`src/rtl/pwm_multi_gen.sv`:
```
// pwm_multi_gen: multi-channel PWM generator.
// One shared WIDTH-bit timebase with a prescaler and up / down / centre-aligned
// counting drives NCH compare channels. Period, compare and function settings
// are double-buffered. The staged values move into the shadow registers only at
// a period boundary, or at once while the timebase is disabled.
// Optional feature macro: PWM_MULTI_DEADTIME_EN. It adds complementary outputs
// (pwm_out_n) with a programmable dead time (dead_time).
module pwm_multi_gen #(
  parameter int NCH   = 4,
  parameter int WIDTH = 16,
  parameter int PSC_W = 8
) (
  input  logic                 clk,
  input  logic                 rst,
  input  logic                 en,
  input  logic                 cnt_clr,
  input  logic [1:0]           mode,
  input  logic [PSC_W-1:0]     prescale,
  input  logic [WIDTH-1:0]     period,
  input  logic [NCH*WIDTH-1:0] cmp1,
  input  logic [NCH*WIDTH-1:0] cmp2,
  input  logic [NCH*2-1:0]     func,
  input  logic [NCH-1:0]       ch_en,
  input  logic                 update,
`ifdef PWM_MULTI_DEADTIME_EN
  input  logic [7:0]           dead_time,
  output logic [NCH-1:0]       pwm_out_n,
`endif
  output logic [WIDTH-1:0]     count,
  output logic                 dir,
  output logic                 period_evt,
  output logic                 upd_done,
  output logic [NCH-1:0]       pwm_out
);

  typedef enum logic [1:0] {
    MODE_UP     = 2'b00,
    MODE_DOWN   = 2'b01,
    MODE_CENTRE = 2'b10,
    MODE_UP_ALT = 2'b11
  } mode_e;

  typedef enum logic [1:0] {
    FN_LEFT   = 2'b00,
    FN_RIGHT  = 2'b01,
    FN_WINDOW = 2'b10,
    FN_LOW    = 2'b11
  } func_e;

  localparam logic [WIDTH-1:0] CNT_ONE = WIDTH'(1);
  localparam logic [PSC_W-1:0] PSC_ONE = PSC_W'(1);

  logic [PSC_W-1:0]     psc;
  logic                 tick;
  logic [WIDTH-1:0]     period_s;
  logic [NCH*WIDTH-1:0] cmp1_s;
  logic [NCH*WIDTH-1:0] cmp2_s;
  logic [NCH*2-1:0]     func_s;
  logic                 upd_pend;
  logic [WIDTH-1:0]     count_nx;
  logic                 dir_nx;
  logic                 boundary;
  logic                 commit;
  logic [NCH-1:0]       fres;

  assign tick = en && (psc == prescale);

  // A staged update is committed at a period boundary, or at once while the
  // timebase is stopped (no boundary would ever arrive).
  assign commit = (update && !en) || (boundary && (upd_pend || update));

  // Prescaler: counts 0..prescale while enabled and restarts after each tick.
  always_ff @(posedge clk or posedge rst) begin
    // NOTE: sequential state uses non-blocking assignments so every register
    // samples the values from before the edge, regardless of block order.
    if (rst) begin
      psc <= '0;
    end else if (cnt_clr || !en || tick) begin
      psc <= '0;
    end else begin
      psc <= psc + PSC_ONE;
    end
  end

  // Next counter value, direction and boundary flag for the selected mode.
  always_comb begin
    // NOTE: every output of this block gets a default first, so no path leaves
    // one unassigned and no latch is inferred.
    count_nx = count;
    dir_nx   = dir;
    boundary = 1'b0;
    if (cnt_clr) begin
      count_nx = '0;
      dir_nx   = 1'b0;
    end else if (tick) begin
      case (mode_e'(mode))
        MODE_DOWN: begin
          dir_nx = 1'b1;
          if (count == '0) begin
            count_nx = period_s;
            boundary = 1'b1;
          end else begin
            count_nx = count - CNT_ONE;
          end
        end
        MODE_CENTRE: begin
          if (period_s == '0) begin
            count_nx = '0;
            dir_nx   = 1'b0;
            boundary = 1'b1;
          end else if (!dir && (count < period_s)) begin
            // Rising: dir flips as the peak is reached.
            count_nx = count + CNT_ONE;
            dir_nx   = ((count + CNT_ONE) == period_s);
          end else if (count <= CNT_ONE) begin
            // Falling into zero closes the period.
            count_nx = '0;
            dir_nx   = 1'b0;
            boundary = 1'b1;
          end else begin
            count_nx = count - CNT_ONE;
            dir_nx   = 1'b1;
          end
        end
        default: begin
          // Up counting; also catches a count left above a shrunken period.
          dir_nx = 1'b0;
          if (count >= period_s) begin
            count_nx = '0;
            boundary = 1'b1;
          end else begin
            count_nx = count + CNT_ONE;
          end
        end
      endcase
    end
  end

  // Timebase registers and the period-boundary pulse.
  always_ff @(posedge clk or posedge rst) begin
    if (rst) begin
      count      <= '0;
      dir        <= 1'b0;
      period_evt <= 1'b0;
    end else begin
      count      <= count_nx;
      dir        <= dir_nx;
      period_evt <= boundary;
    end
  end

  // Shadow registers, pending-update flag and commit pulse.
  always_ff @(posedge clk or posedge rst) begin
    if (rst) begin
      period_s <= '0;
      cmp1_s   <= '0;
      cmp2_s   <= '0;
      func_s   <= '0;
      upd_pend <= 1'b0;
      upd_done <= 1'b0;
    end else if (commit) begin
      period_s <= period;
      cmp1_s   <= cmp1;
      cmp2_s   <= cmp2;
      func_s   <= func;
      upd_pend <= 1'b0;
      upd_done <= 1'b1;
    end else begin
      upd_done <= 1'b0;
      if (update) upd_pend <= 1'b1;
    end
  end

  // Raw channel function on the registered count; all compares are unsigned.
  function automatic logic ch_eval(input logic [1:0] fn, input logic [WIDTH-1:0] c,
                                   input logic [WIDTH-1:0] a, input logic [WIDTH-1:0] b);
    case (func_e'(fn))
      FN_LEFT:   return c < a;
      FN_RIGHT:  return c >= a;
      FN_WINDOW: return (a < b) && (c >= a) && (c < b);
      default:   return 1'b0;
    endcase
  endfunction

  for (genvar k = 0; k < NCH; k++) begin : g_fn
    assign fres[k] = ch_eval(func_s[2*k +: 2], count,
                             cmp1_s[k*WIDTH +: WIDTH], cmp2_s[k*WIDTH +: WIDTH]);
  end

`ifdef PWM_MULTI_DEADTIME_EN
  for (genvar k = 0; k < NCH; k++) begin : g_dt
    logic       raw_q;
    logic [7:0] dt_cnt;
    logic [7:0] dt_nx;
    logic       p_q;
    logic       n_q;

    // Every raw edge restarts the dead-time count; otherwise it runs down to 0.
    always_comb begin
      if (fres[k] != raw_q) begin
        dt_nx = dead_time;
      end else if (dt_cnt != 8'd0) begin
        dt_nx = dt_cnt - 8'd1;
      end else begin
        dt_nx = 8'd0;
      end
    end

    // Complementary pair: neither side drives while the dead time runs.
    always_ff @(posedge clk or posedge rst) begin
      if (rst) begin
        raw_q  <= 1'b0;
        dt_cnt <= 8'd0;
        p_q    <= 1'b0;
        n_q    <= 1'b0;
      end else begin
        raw_q  <= fres[k];
        dt_cnt <= dt_nx;
        p_q    <= ch_en[k] &&  fres[k] && (dt_nx == 8'd0);
        n_q    <= ch_en[k] && !fres[k] && (dt_nx == 8'd0);
      end
    end

    assign pwm_out[k]   = p_q;
    assign pwm_out_n[k] = n_q;
  end
`else
  // Gated channel outputs, one clk behind count.
  always_ff @(posedge clk or posedge rst) begin
    if (rst) begin
      pwm_out <= '0;
    end else begin
      pwm_out <= fres & ch_en;
    end
  end
`endif

endmodule

```
`config.mk`:
```
export PLATFORM = asap7
export DESIGN_NAME = pwm_multi_gen
export DESIGN_NICKNAME = d
export VERILOG_FILES = /design/src/rtl/pwm_multi_gen.sv
export SDC_FILE = /design/constraint.sdc
export NUM_CORES = 1
export LEC_CHECK = 0
export ABC_AREA = 1
export ABC_CLOCK_PERIOD_IN_PS = 390
export BUFFER_PORTS_ARGS = -buffer_cell BUFx4_ASAP7_75t_R
export CORE_MARGIN = 0.5
export CORE_UTILIZATION = 45
export CORNER = BC
export CTS_BUF_LIST = BUFx8_ASAP7_75t_R
export DETAILED_ROUTE_END_ITERATION = 6
export PLACE_DENSITY_LB_ADDON = 0.15
export SYNTH_ARGS = -nofsm -noshare
export SYNTH_HDL_FRONTEND = slang
export SYNTH_SLANG_ARGS = --single-unit
```
`constraint.sdc`:
```
# times in ps, capacitances in fF
create_clock -name clk -period 390 [get_ports clk]
set_input_delay 58.5 -clock clk [delete_from_list [all_inputs] [get_ports clk]]
set_output_delay 58.5 -clock clk [all_outputs]
set_load 2 [all_outputs]
```
==> results of run 1 <==
==> final timing paths <==
kind,start,end,slack [ps],depth (start not counted)
max,count[7],cmp2_s[7],47,13
min,ch_en[2],pwm_out[2],16,3
max reg2reg,count[7],cmp2_s[7],47,13
min reg2reg,func_s[0],pwm_out[0],49,2
max in group asynchronous,rst,period_s[0],225,3
min in group asynchronous,rst,cmp1_s[47],29,2
==> through the flow <==
stage | cell area [um2] | util | worst slack [ps] | cells
finish | 274.0 | 0.5178 | 47.30 | 2446
global route | 274.0 | 0.5178 | 36.62 | 2446
CTS | 274.0 | 0.5178 | 52.34 | 2446
detailed placement | 269.7 | 0.5096 | 59.08 | 2416
global placement | 269.7 | 0.5096 | 60.82 | 2416
floorplan | 248.6 | - | 104.7 | 2081
==> per-layer routing <==
metal	vias up	routed length (um)
M3	921	2798
M4	136	532
M1	6511	-
M7	-	0
M5	0	101
M2	9500	2205
M6	0	0
==> placed cells by master, fill, tap and decap left out, types with 20 or more instances in the layout <==
master / count
AND2x2: 20
AND3x1: 57
AO21x1: 44
AO22x1: 25
AOI21x1: 70
AOI22x1: 30
BUFx3: 51
BUFx4: 193
DFFASRHQNx1: 184
INVx1: 240
MAJx2: 37
NAND2x1: 451
NAND2x2: 174
NOR2x1: 182
OAI21x1: 74
TIEHIx1: 184
XNOR2x2: 43
XOR2x2: 48
==> worst reg2reg max path: stages (launching register included) <==
cell and delay (ps):
DFFASRHQNx1 83, XNOR2x2 41, NAND2x1 16, NOR2x1 13
AOI21x1 14, OAI21x1 13, AO21x2 25, INVx2 7
AOI21x1 8, AOI21x1 15, BUFx6f 21, BUFx6f 30
NAND2x1 32, NAND2x1 13
==> power groups by stage <==
stage | clock, W | combinational, W | sequential [W]
after CTS | 0.000515 | 0.000849 | 0.000738
after global routing | 0.000536 | 0.000886 | 0.000744
final | 0.000505 | 0.000848 | 0.000738
after floorplan | 0 | 0.000741 | 0.000724
after detailed placement | 0 | 0.000848 | 0.000749
after global placement | 0 | 0.000843 | 0.000749
==> logic make-up (layout without fill, tap and decap cells) <==
| kind of cell | Yosys count | after routing |
|---|---|---|
| simple gates | 949 | 949 |
| buf+inv | 340 | 535 |
| compound gates | 296 | 296 |
| flops | 184 | 184 |
| xor+xnor | 91 | 91 |
| fa+ha+maj | 37 | 37 |
| other cells | 1 | 184 |
==> registers in the layout, summed over array words and instances (netlist names) <==
| register | count |
|---|---|
| cmp1_s | 64 |
| cmp2_s | 64 |
| count | 16 |
| period_s | 16 |
| func_s | 8 |
| psc | 8 |
| pwm_out | 4 |
| dir | 1 |
| period_evt | 1 |
| upd_done | 1 |
| upd_pend | 1 |
==> layout make-up <==
cell class	count	area [um2]	area share
multi-input combinational	1373	149.9	0.5471
sequential	184	69.75	0.2545
timing repair buffer	256	25.91	0.09455
inverter	249	11.11	0.04054
tie	184	8.048	0.02937
tap	170	4.957	0.01809
clock buffer	18	3.149	0.01149
clock inverter	12	1.181	0.004310
==> key figures, run 1 <==
Status
  • Status: finished, final reports clean

STA
  • Crit share post-route: 0.8787
  • Final Hold Viols: 0
  • Fmax: roughly 3000 MHz
  • Crit path time final: 342.7 ps
  • Slew Viols, Final: 0
  • Fin Setup TNS: 0 ps
  • Final Setup Violations: 0
  • RSZ-0062 raised after global routing: no
  • Worst slew pin tran: 226.2 ps
  • Slew Limit Headroom: 0.2930
  • Setup Skew: 5.173 ps
  • Hold WS: 16.24 ps

Pwr
  • Sequential share of power: 0.353
  • Clock group share of total power: 0.241
  • Worst vdd ir: 2.898 mV
  • Comb pwr share: 0.406
  • Lkg Pwr: 168.1 nW
  • Net switching power: 0.0008532 W
  • Total power: 0.002090 W
  • Power Density: 7628 nW/um2
  • Pint: roughly 0.0012 W
  • Sw frac: 0.4082

GRT
  • First-pass GRT wire length: about 8.6 mm
  • Most used routing layer: M2
  • GRT Total Usage: 0.1200
  • Global Route M2 Usage: 0.2894
  • GR Overflow Total: 0
  • M3 Use GR: 0.2429
  • M4 Use GR: 0.03291
  • Pin count of the biggest net entering global routing: 88
  • Number of global-route vias before repair: between 15,000 and 20,000

Worst hold path
  • HP Class: primary input to flop

Yosys
  • Top_reg_cell synth: DFFASRHQNx1
  • Compound-Gate Fraction of Synth Area: 0.1474
  • Sequential element share of the synthesized area: 0.2899
  • Combinational family with the most area after synthesis: simple AND/OR/NAND/NOR gates
  • Post-synthesis simple-gate area fraction: 0.3948
  • Unique cell type count in the Yosys netlist: between 40 and 50
  • XOR/XNOR share of the synthesized area: 0.06066
  • Most frequent cells after synthesis: NAND2x1 (451), INVx1 (239), DFFASRHQNx1 (184), NOR2x1 (182), NAND2x2 (174)
  • Most common cell in the synthesized netlist: NAND2x1
  • Ys Warns: 1
  • Largest cells by area after synthesis: DFFASRHQNx1 (29%), NAND2x1 (16%), NAND2x2 (11%)
  • Syn Std Cell Area: 240.6 um2
  • Synth area leader: DFFASRHQNx1
  • Mean Syn Cell Area: between 0.1 and 0.15 um2
  • Syn Inst Count: approximately 1,900
  • Adder-cell share of the synthesized area: 0.02018
  • Ys async rst share: 1.000
  • Top-area cell type share of the netlist area: 0.2899
  • #FFs+latches synth: 184

CTS
  • H-tree Lvls: 4
  • CTS resizes: 0
  • Clock Path Buffers: 2
  • Hold-fix buffers, CTS: 0
  • # clock sinks: about 180
  • Cts bufs inserted: 17
  • CTS clk-pin slew, worst paths: around 14 ps
  • Clock root buffer: BUFx8
  • Setup repair bufs after CTS: 0
  • CTS tree: built
  • Worst skew pair latency: approximately 54 ps

Layout
  • Antenna cell count: 0
  • Area growth syn-to-layout: 13.88%
  • Layout Nets: around 2,400
  • Fill cells: approximately 2,900
  • Share of cells above drive strength 1: 0.2887

Setup path
  • Crit. End Element: flop
  • Buf+Inv Stages, Crit Path: 3
  • Slowest stage delay, CP: roughly 83 ps
  • CP max-delay cell: DFFASRHQNx1
  • Crit-path max FO: 25
  • CP Class: flop to flop
  • CP arrival: ~380 ps
  • Worst Path Required: 428 ps
  • CP cell instances: XNOR2x2 > NAND2x1 > NOR2x1 > AOI21x1 > OAI21x1 > AO21x2 > INVx2 > AOI21x1 > AOI21x1 > BUFx6f > BUFx6f > NAND2x1 > NAND2x1
  • Crit start category: flop
  • Crit-path leading delay family: flip-flops

Floorplan
  • Die width: 24.12 um
  • IO Pins: 194
  • Die Ht: 24.12 um
  • Starting density of the core: 0.4547
  • Core area: 529.2 um2
  • Die ar.: 581.9 um2
  • FP Rows: 85

Detailed routing
  • Routed len/inst: roughly 2.3 um
  • DRC errors left: 0
  • Final WL: about 5.6 mm
  • Detail Route Antenna Nets: 0
  • Vias per Instance: 6.978
  • DRT Pass-1 Iters: 3
  • Initial drt markers: between 200 and 250
  • Routed via count: 17,068

Placed design
  • Port Buffers: roughly 190
  • Dpl hpwl: 4.494 mm
  • GPL Wtd Cong: roughly 0.59

Run
  • Maxcap violations: 0
(Power assumes the default switching activity.)
==> run 2: changes to the inputs <==
--- a/config.mk
+++ b/config.mk
@@ -9,11 +9,12 @@
 export ABC_CLOCK_PERIOD_IN_PS = 390
 export BUFFER_PORTS_ARGS = -buffer_cell BUFx4_ASAP7_75t_R
 export CORE_MARGIN = 0.5
-export CORE_UTILIZATION = 45
+export CORE_UTILIZATION = 56
 export CORNER = BC
 export CTS_BUF_LIST = BUFx8_ASAP7_75t_R
 export DETAILED_ROUTE_END_ITERATION = 6
-export PLACE_DENSITY_LB_ADDON = 0.15
+export PLACE_DENSITY = 0.84
+export RECOVER_POWER = 50
 export SYNTH_ARGS = -nofsm -noshare
 export SYNTH_HDL_FRONTEND = slang
 export SYNTH_SLANG_ARGS = --single-unit
==> run 2 against run 1 <==
  * The run now ends with capacitance limit, slew limit unresolved
  * Die area down 19%
  * Non-clock buffer count decreased by 7
  * Sequential share of layout area is essentially flat
  * Clock power grew 6.3%
  * Hold slack got worse by 5.2 ps
  * Wire length is 4.4% lower
  * Cell area hardly changed
  * Global-route usage rose by 2.0 points
  * Utilization increased by 13 points
  * Critical endpoint is now cmp2_s[36]
  * Largest power group unchanged
==> key figures, run 2 (synthesized netlist as in run 1, its figures left out) <==
Status
  • Status: finished with violations
  • Failing checks: capacitance limit, slew limit

Setup path
  • Crit path capture: cmp2_s[36]
  • Slowest stage delay, CP: 83 ps (about the same)
  • Worst Path Required: 435 ps (+7 ps)
  • FF-to-FF End: cmp2_s[36]
  • Most used cell, CP: AOI21x1
  • Crit-path max FO: 36 (+44%)
  • Crit. End Element: flop
  • Reg2reg path depth: 13 (unchanged)
  • Crit path from: count[15]
  • CP arrival: 415 ps (+34 ps)
  • CP max-delay cell: DFFASRHQNx1
  • CP cell instances: XOR2x2 > NOR2x2 > NAND2x2 > INVx2 > AOI21x1 > OAI21x1 > AO21x2 > INVx2 > AOI21x1 > AOI21x1 > BUFx24 > NAND2x1 > NAND2x1
  • CP Class: flop to flop
  • FF-to-FF Start: count[15]
  • Flop2flop setup slack: 20 ps (-27 ps)
  • Crit start category: flop

Pwr
  • Clock group share of total power: 0.253 (+0.012)
  • Sw frac: 0.4048 (-0.003408)
  • Pint: 0.001265 W (+2.2%)
  • Sequential share of power: 0.347 (-0.006)
  • Net switching power: 0.0008601 W (+0.80%)
  • Worst vdd ir: 4.363 mV (+51%)
  • Comb pwr share: 0.400 (-0.006)
  • Lkg Pwr: 168.0 nW (about the same)
  • Power Density: 7753 nW/um2 (+1.6%)

STA
  • Crit path time final: 370.0 ps (+27.26 ps)
  • Crit share post-route: 0.9486 (+0.06990)
  • Slew Viols, Final: 56 (+56)
  • Setup Skew: 13.40 ps (+8.222 ps)
  • Hold WS: 11.09 ps (-5.153 ps)
  • Fin Setup TNS: 0 ps (unchanged)
  • RSZ-0062 raised after global routing: no
  • Fmax: 2703 MHz (-7.4%)
  • Worst slew pin tran: 387.7 ps (+161.5 ps)
  • Final Setup Violations: 0 (unchanged)
  • Final Hold Viols: 0 (unchanged)
  • Slew Limit Headroom: -0.2117 (-0.5046)

GRT
  • First-pass GRT wire length: 8.361 mm (-2.5%)
  • GRT Total Usage: 0.1398 (+0.01979)
  • Number of global-route vias before repair: 16,239 (+2.1%)
  • Pin count of the biggest net entering global routing: 68 (-23%)
  • GR Overflow Total: 0 (unchanged)

Layout
  • Finished Core Util: 0.6457 (+0.1279)
  • Biggest regs: cmp1_s x64, cmp2_s x64
  • Antenna cell count: 0 (unchanged)
  • Area growth syn-to-layout: 13.89% (about the same)
  • Share of cells above drive strength 1: 0.2867 (-0.002006)
  • Most frequent cells in the layout: NAND2x1 (451), INVx1 (241), BUFx4 (193)
  • Most common cell after layout, fill and taps aside: NAND2x1
  • Layout Nets: 2,429 (-0.29%)

Detailed routing
  • Routed len/inst: 2.224 um (-3.5%)
  • Routed via count: 17,220 (+0.89%)
  • DRC errors left: 0 (unchanged)
  • Vias per Instance: 7.107 (+1.8%)
  • Final WL: 5.388 mm (-4.4%)
  • Detail Route Antenna Nets: 0 (unchanged)
  • Initial drt markers: 297 (+27%)
  • DRT Pass-1 Iters: 4 (+1)

Floorplan
  • Core area: 424.4 um2 (-20%)
  • Die width: 21.73 um (-9.9%)
  • Die ar.: 472.1 um2 (-19%)
  • FP Rows: 76 (-11%)
  • Die Ht: 21.73 um (-9.9%)
  • Starting density of the core: 0.5670 (+0.1123)
  • IO Pins: 194 (unchanged)

CTS
  • CTS resizes: 0 (unchanged)
  • CTS clk-pin slew, worst paths: 16 ps (+2 ps)
  • # clock sinks: 184 (unchanged)
  • Clock Path Buffers: 2 (unchanged)
  • Clock root buffer: BUFx8
  • Worst skew pair latency: 61 ps (+7 ps)
  • Setup repair bufs after CTS: 0 (unchanged)
  • Hold-fix buffers, CTS: 0 (unchanged)
  • CTS tree: built
  • Cts bufs inserted: 17 (unchanged)
  • H-tree Lvls: 4 (unchanged)

Worst hold path
  • HP Class: primary input to flop
  • Hold_sp: ch_en[2]

Placed design
  • Dpl hpwl: 4.274 mm (-4.9%)
  • GPL Wtd Cong: 0.6022 (+2.1%)
  • Port Buffers: 193 (unchanged)

Run
  • Maxcap violations: 1 (+1)
run 2: cell count changes in the layout (fill, tap and decap cells not counted), sizes merged:
| cell | change |
|---|---|
| CKINVDC | +3 |
| INV | -3 |
| BUF | -5 |
run 2: worst max-delay path, delay by kind of cell, from the launching register on:
kind / cells / cell delay, ps
simple gates: 4 / 57
flops: 1 / 83
xor+xnor: 1 / 43
compound gates: 5 / 76
buf+inv: 3 / 42
run 2: cell type report:
type	instances	area (um2)
tap	152	4.432
clock inverter	12	1.881
fill	2133	150.3
tie	184	8.048
multi-input combinational	1373	149.9
clock buffer	20	3.499
sequential	184	69.75
inverter	249	11.04
timing repair buffer	249	25.49
run 2: stage by stage:
stage	power (W)	worst slack, ps	area (um2)	std cells
finish	0.002125	20.03	274.0	2423
CTS	0.002123	46.77	274.2	2423
global placement	0.001581	52.33	268.8	2391
global route	0.002187	20.55	274.0	2423
floorplan	0.001465	104.7	248.6	2081
detailed placement	0.001592	49.18	268.8	2391
run 2: how the worst min path moves through the flow:
stage                      end  slack, ps  cells after the start
CTS                 pwm_out[2]         15                      3
finish              pwm_out[2]         11                      3
global placement    pwm_out[0]         51                      2
floorplan           pwm_out[0]         48                      2
detailed placement  pwm_out[0]         50                      2
global route        pwm_out[2]         10                      3
run 2: routing by layer:
layer	global-route usage	wire length [um]	up-vias
M1	-	-	6499
M2	0.3259	1821	9406
M3	0.2908	2750	1142
M4	0.03578	676	171
M5	0.03030	136	2
M6	0	3	0
M7	0	0	-
run 2: power groups by stage:
stage	Clock (W)	Combinational, W	Sequential [W]
final	0.000537	0.000850	0.000738
after global routing	0.000561	0.000883	0.000743
after CTS	0.000540	0.000847	0.000736
after detailed placement	0	0.000845	0.000747
after global placement	0	0.000835	0.000746
after floorplan	0	0.000741	0.000724
==> run 3: changes to the inputs <==
--- a/config.mk
+++ b/config.mk
@@ -9,11 +9,10 @@
 export ABC_CLOCK_PERIOD_IN_PS = 390
 export BUFFER_PORTS_ARGS = -buffer_cell BUFx4_ASAP7_75t_R
 export CORE_MARGIN = 0.5
-export CORE_UTILIZATION = 56
+export CORE_UTILIZATION = 55
 export CORNER = BC
-export CTS_BUF_LIST = BUFx8_ASAP7_75t_R
 export DETAILED_ROUTE_END_ITERATION = 6
-export PLACE_DENSITY = 0.84
+export PLACE_DENSITY = 0.83
 export RECOVER_POWER = 50
 export SYNTH_ARGS = -nofsm -noshare
 export SYNTH_HDL_FRONTEND = slang
==> run 3 against run 2 <==
  * The run still ends with capacitance limit, slew limit unresolved
  * Register-to-register slack got worse by 11 ps
  * Clock-buffer cell count increased by 5
  * Via count about the same
  * Setup slack got worse by 11 ps
  * Sequential cell count unchanged
  * Maximum frequency decreased by 2.8%
  * Utilization decreased by 1.3 points
  * Total power increased by 3.5%
  * Wire length decreased by 1.9%
  * Sequential share of layout area about the same
  * Clock skew decreased by 7.7 ps
  * Critical endpoint is now cmp2_s[49]
  * Largest power group unchanged
  * Highest routed layer is now M5
==> key figures, run 3 (synthesized netlist as in run 1, its figures left out) <==
Setup path
  • Crit start category: flop
  • Flop2flop setup slack: 9 ps (-11 ps)
  • CP arrival: 431 ps (+16 ps)
  • Crit. End Element: flop
  • Crit-path max FO: 44 (+22%)
  • Buf+Inv Stages, Crit Path: 3 (unchanged)
  • CP Class: flop to flop
  • Crit-path leading delay family: simple AND/OR/NAND/NOR gates
  • Slowest stage delay, CP: 78 ps (-5 ps)
  • Most used cell, CP: NAND2x2
  • Worst Path Required: 440 ps (+5 ps)
  • CP cell instances: AND2x4 > AND3x2 > NAND2x1 > NOR2x2 > NAND2x2 > INVx2 > AO21x2 > INVx2 > AOI21x1 > AOI21x1 > BUFx24 > NAND2x2 > NAND2x2
  • CP max-delay cell: DFFASRHQNx1

Placed design
  • GPL Wtd Cong: 0.6103 (+1.3%)
  • Dpl hpwl: 4.202 mm (-1.7%)
  • Dpl cell area: 269.2 um2 (+0.14%)
  • Port Buffers: 193 (unchanged)
  • Placed cells: 2,394 (+0.13%)
  • Dpl ws: 49.24 ps (+0.06710 ps)

STA
  • Final WS setup: 9.417 ps (-10.62 ps)
  • Slew Viols, Final: 71 (+27%)
  • Setup Skew: 5.712 ps (-7.683 ps)
  • Fmax: 2628 MHz (-2.8%)
  • Fin Setup TNS: 0 ps (unchanged)
  • Slew Limit Headroom: -0.04544 (+0.1662)
  • RSZ-0062 raised after global routing: no
  • Final Hold Viols: 0 (unchanged)
  • Crit share post-route: 0.9759 (+0.02722)
  • Worst slew pin tran: 334.5 ps (-53.19 ps)
  • Hold WS: 5.174 ps (-5.916 ps)
  • Crit path time final: 380.6 ps (+10.62 ps)
  • Final Setup Violations: 0 (unchanged)

GRT
  • Number of global-route vias before repair: 16,309 (+0.43%)
  • M3 Use GR: 0.2860 (-0.004773)
  • Most used routing layer: M2
  • M4 Use GR: 0.02916 (-0.006621)
  • GRT Total Usage: 0.1356 (-0.004219)
  • Global Route M2 Usage: 0.3165 (-0.009480)
  • GR Overflow Total: 0 (unchanged)
  • Pin count of the biggest net entering global routing: 93 (+37%)
  • First-pass GRT wire length: 8.253 mm (-1.3%)

Pwr
  • Worst vdd ir: 3.392 mV (-22%)
  • Lkg Pwr: 169.5 nW (+0.93%)
  • Power Density: 8017 nW/um2 (+3.4%)

Floorplan
  • Die Ht: 21.92 um (+0.87%)
  • Core area: 433.3 um2 (+2.1%)
  • IO Pins: 194 (unchanged)
  • FP Rows: 77 (+1.3%)
  • Die width: 21.92 um (+0.87%)
  • Starting density of the core: 0.5552 (-0.01171)
  • Die ar.: 480.3 um2 (+1.7%)

Detailed routing
  • DRT Pass-1 Iters: 4 (unchanged)
  • DRC errors left: 0 (unchanged)
  • Vias per Instance: 7.096 (-0.16%)
  • Detail Route Antenna Nets: 0 (unchanged)
  • Routed len/inst: 2.178 um (-2.0%)
  • Final WL: 5.287 mm (-1.9%)
  • Initial drt markers: 228 (-23%)
  • Routed via count: 17,221 (+0.0058%)

CTS
  • Clock root buffer: BUFx4
  • CTS tree: built
  • H-tree Lvls: 4 (unchanged)
  • Clock Path Buffers: 2 (unchanged)
  • Cts bufs inserted: 17 (unchanged)
  • CTS clk-pin slew, worst paths: 17 ps (about the same)
  • # clock sinks: 184 (unchanged)
  • Worst skew pair latency: 67 ps (+6 ps)
  • Setup repair bufs after CTS: 0 (unchanged)

Status
  • Status: finished with violations
  • Failing checks: capacitance limit, slew limit

Run
  • Maxcap violations: 1 (unchanged)

Layout
  • Biggest regs: cmp1_s x64, cmp2_s x64
  • Share of cells above drive strength 1: 0.2877 (+0.001068)
  • Area growth syn-to-layout: 14.02%
  • Fin area: 274.3 um2 (+0.11%)
  • Antenna cell count: 0 (unchanged)
  • Final Instance Count excl. Fillers: 2,427 (+0.17%)
  • Layout Nets: 2,431 (+0.082%)
  • Most frequent cells in the layout: NAND2x1 (452), INVx1 (239), BUFx4 (194)
  • Fill cells: 2,269 (+6.4%)
  • Most common cell after layout, fill and taps aside: NAND2x1

Worst hold path
  • HP Class: primary input to flop
[run 3: cell count changes in the layout (fill, tap and decap cells not counted), moves of 2 or more]
cell / previous run / this run
BUFx12: 0 / 2
BUFx3: 42 / 44
BUFx8: 20 / 3
BUFx6f: 10 / 8
INVx1: 241 / 239
BUFx10: 0 / 16
INVx2: 10 / 8
CKINVDCx5p33: 4 / 0
INVx5: 2 / 5
BUFx2: 3 / 7
[run 3: worst paths after layout]
check                           from    endpoint  depth (start not counted)
max                        count[13]  cmp2_s[49]                         13
min                         ch_en[2]  pwm_out[2]                          3
max reg2reg                count[13]  cmp2_s[49]                         13
min reg2reg                func_s[0]  pwm_out[0]                          2
max in group asynchronous        rst   cmp1_s[2]                          4
min in group asynchronous        rst  cmp1_s[46]                          3
[run 3: per-layer routing]
layer	part of all wire	wire, um	vias up
M1	-	-	6503
M2	0.34	1823	9387
M3	0.51	2701	1153
M4	0.12	613	178
M5	0.028	148	0
M6	0	0	0
M7	0	0	-
[run 3: per-stage QoR]
step | utilization | power [W]
6_report | 0.6331 | 0.002199
5_1_grt | 0.6331 | 0.002266
4_1_cts | 0.6335 | 0.002200
3_5_place_dp | 0.6213 | 0.001591
3_3_place_gp | 0.6213 | 0.001578
2_1_floorplan | - | 0.001465
[run 3: repair_timing]
| item | in CTS | in global routing |
|---|---|---|
| hold buffers | 1 | 0 |
| hold endpoints to repair | 9 | 0 |
| gates resized for setup | 0 | 0 |
[run 3: worst reg2reg max path, stage delays in order, from the launching register on]
cell and delay (ps):
DFFASRHQNx1 78, AND2x4 29, AND3x2 13, NAND2x1 19, NOR2x2 23, NAND2x2 15, INVx2 8, AO21x2 23
INVx2 7, AOI21x1 8, AOI21x1 25, BUFx24 31, NAND2x2 72, NAND2x2 13
[run 3: cell type report]
| type | instances | area [um2] | area share |
|---|---|---|---|
| multi-input cells | 1373 | 149.9 | 0.5462 |
| flip-flops and latches | 184 | 69.75 | 0.2543 |
| repair buffers | 251 | 25.88 | 0.09433 |
| inverters | 249 | 11.07 | 0.04034 |
| tie cells | 184 | 8.048 | 0.02934 |
| clock buffers | 25 | 4.578 | 0.01669 |
| well taps | 154 | 4.491 | 0.01637 |
| clock inverters | 7 | 0.6707 | 0.002445 |
[run 3: power breakdown]
| group | internal [W] | leakage [nW] | switching (W) |
|---|---|---|---|
| sequential | 0.000629 | 20.5 | 0.000108 |
| clock | 0.000334 | 4.77 | 0.000280 |
| combinational | 0.000384 | 144 | 0.000464 |
| total | 0.00135 | 170 | 0.000852 |
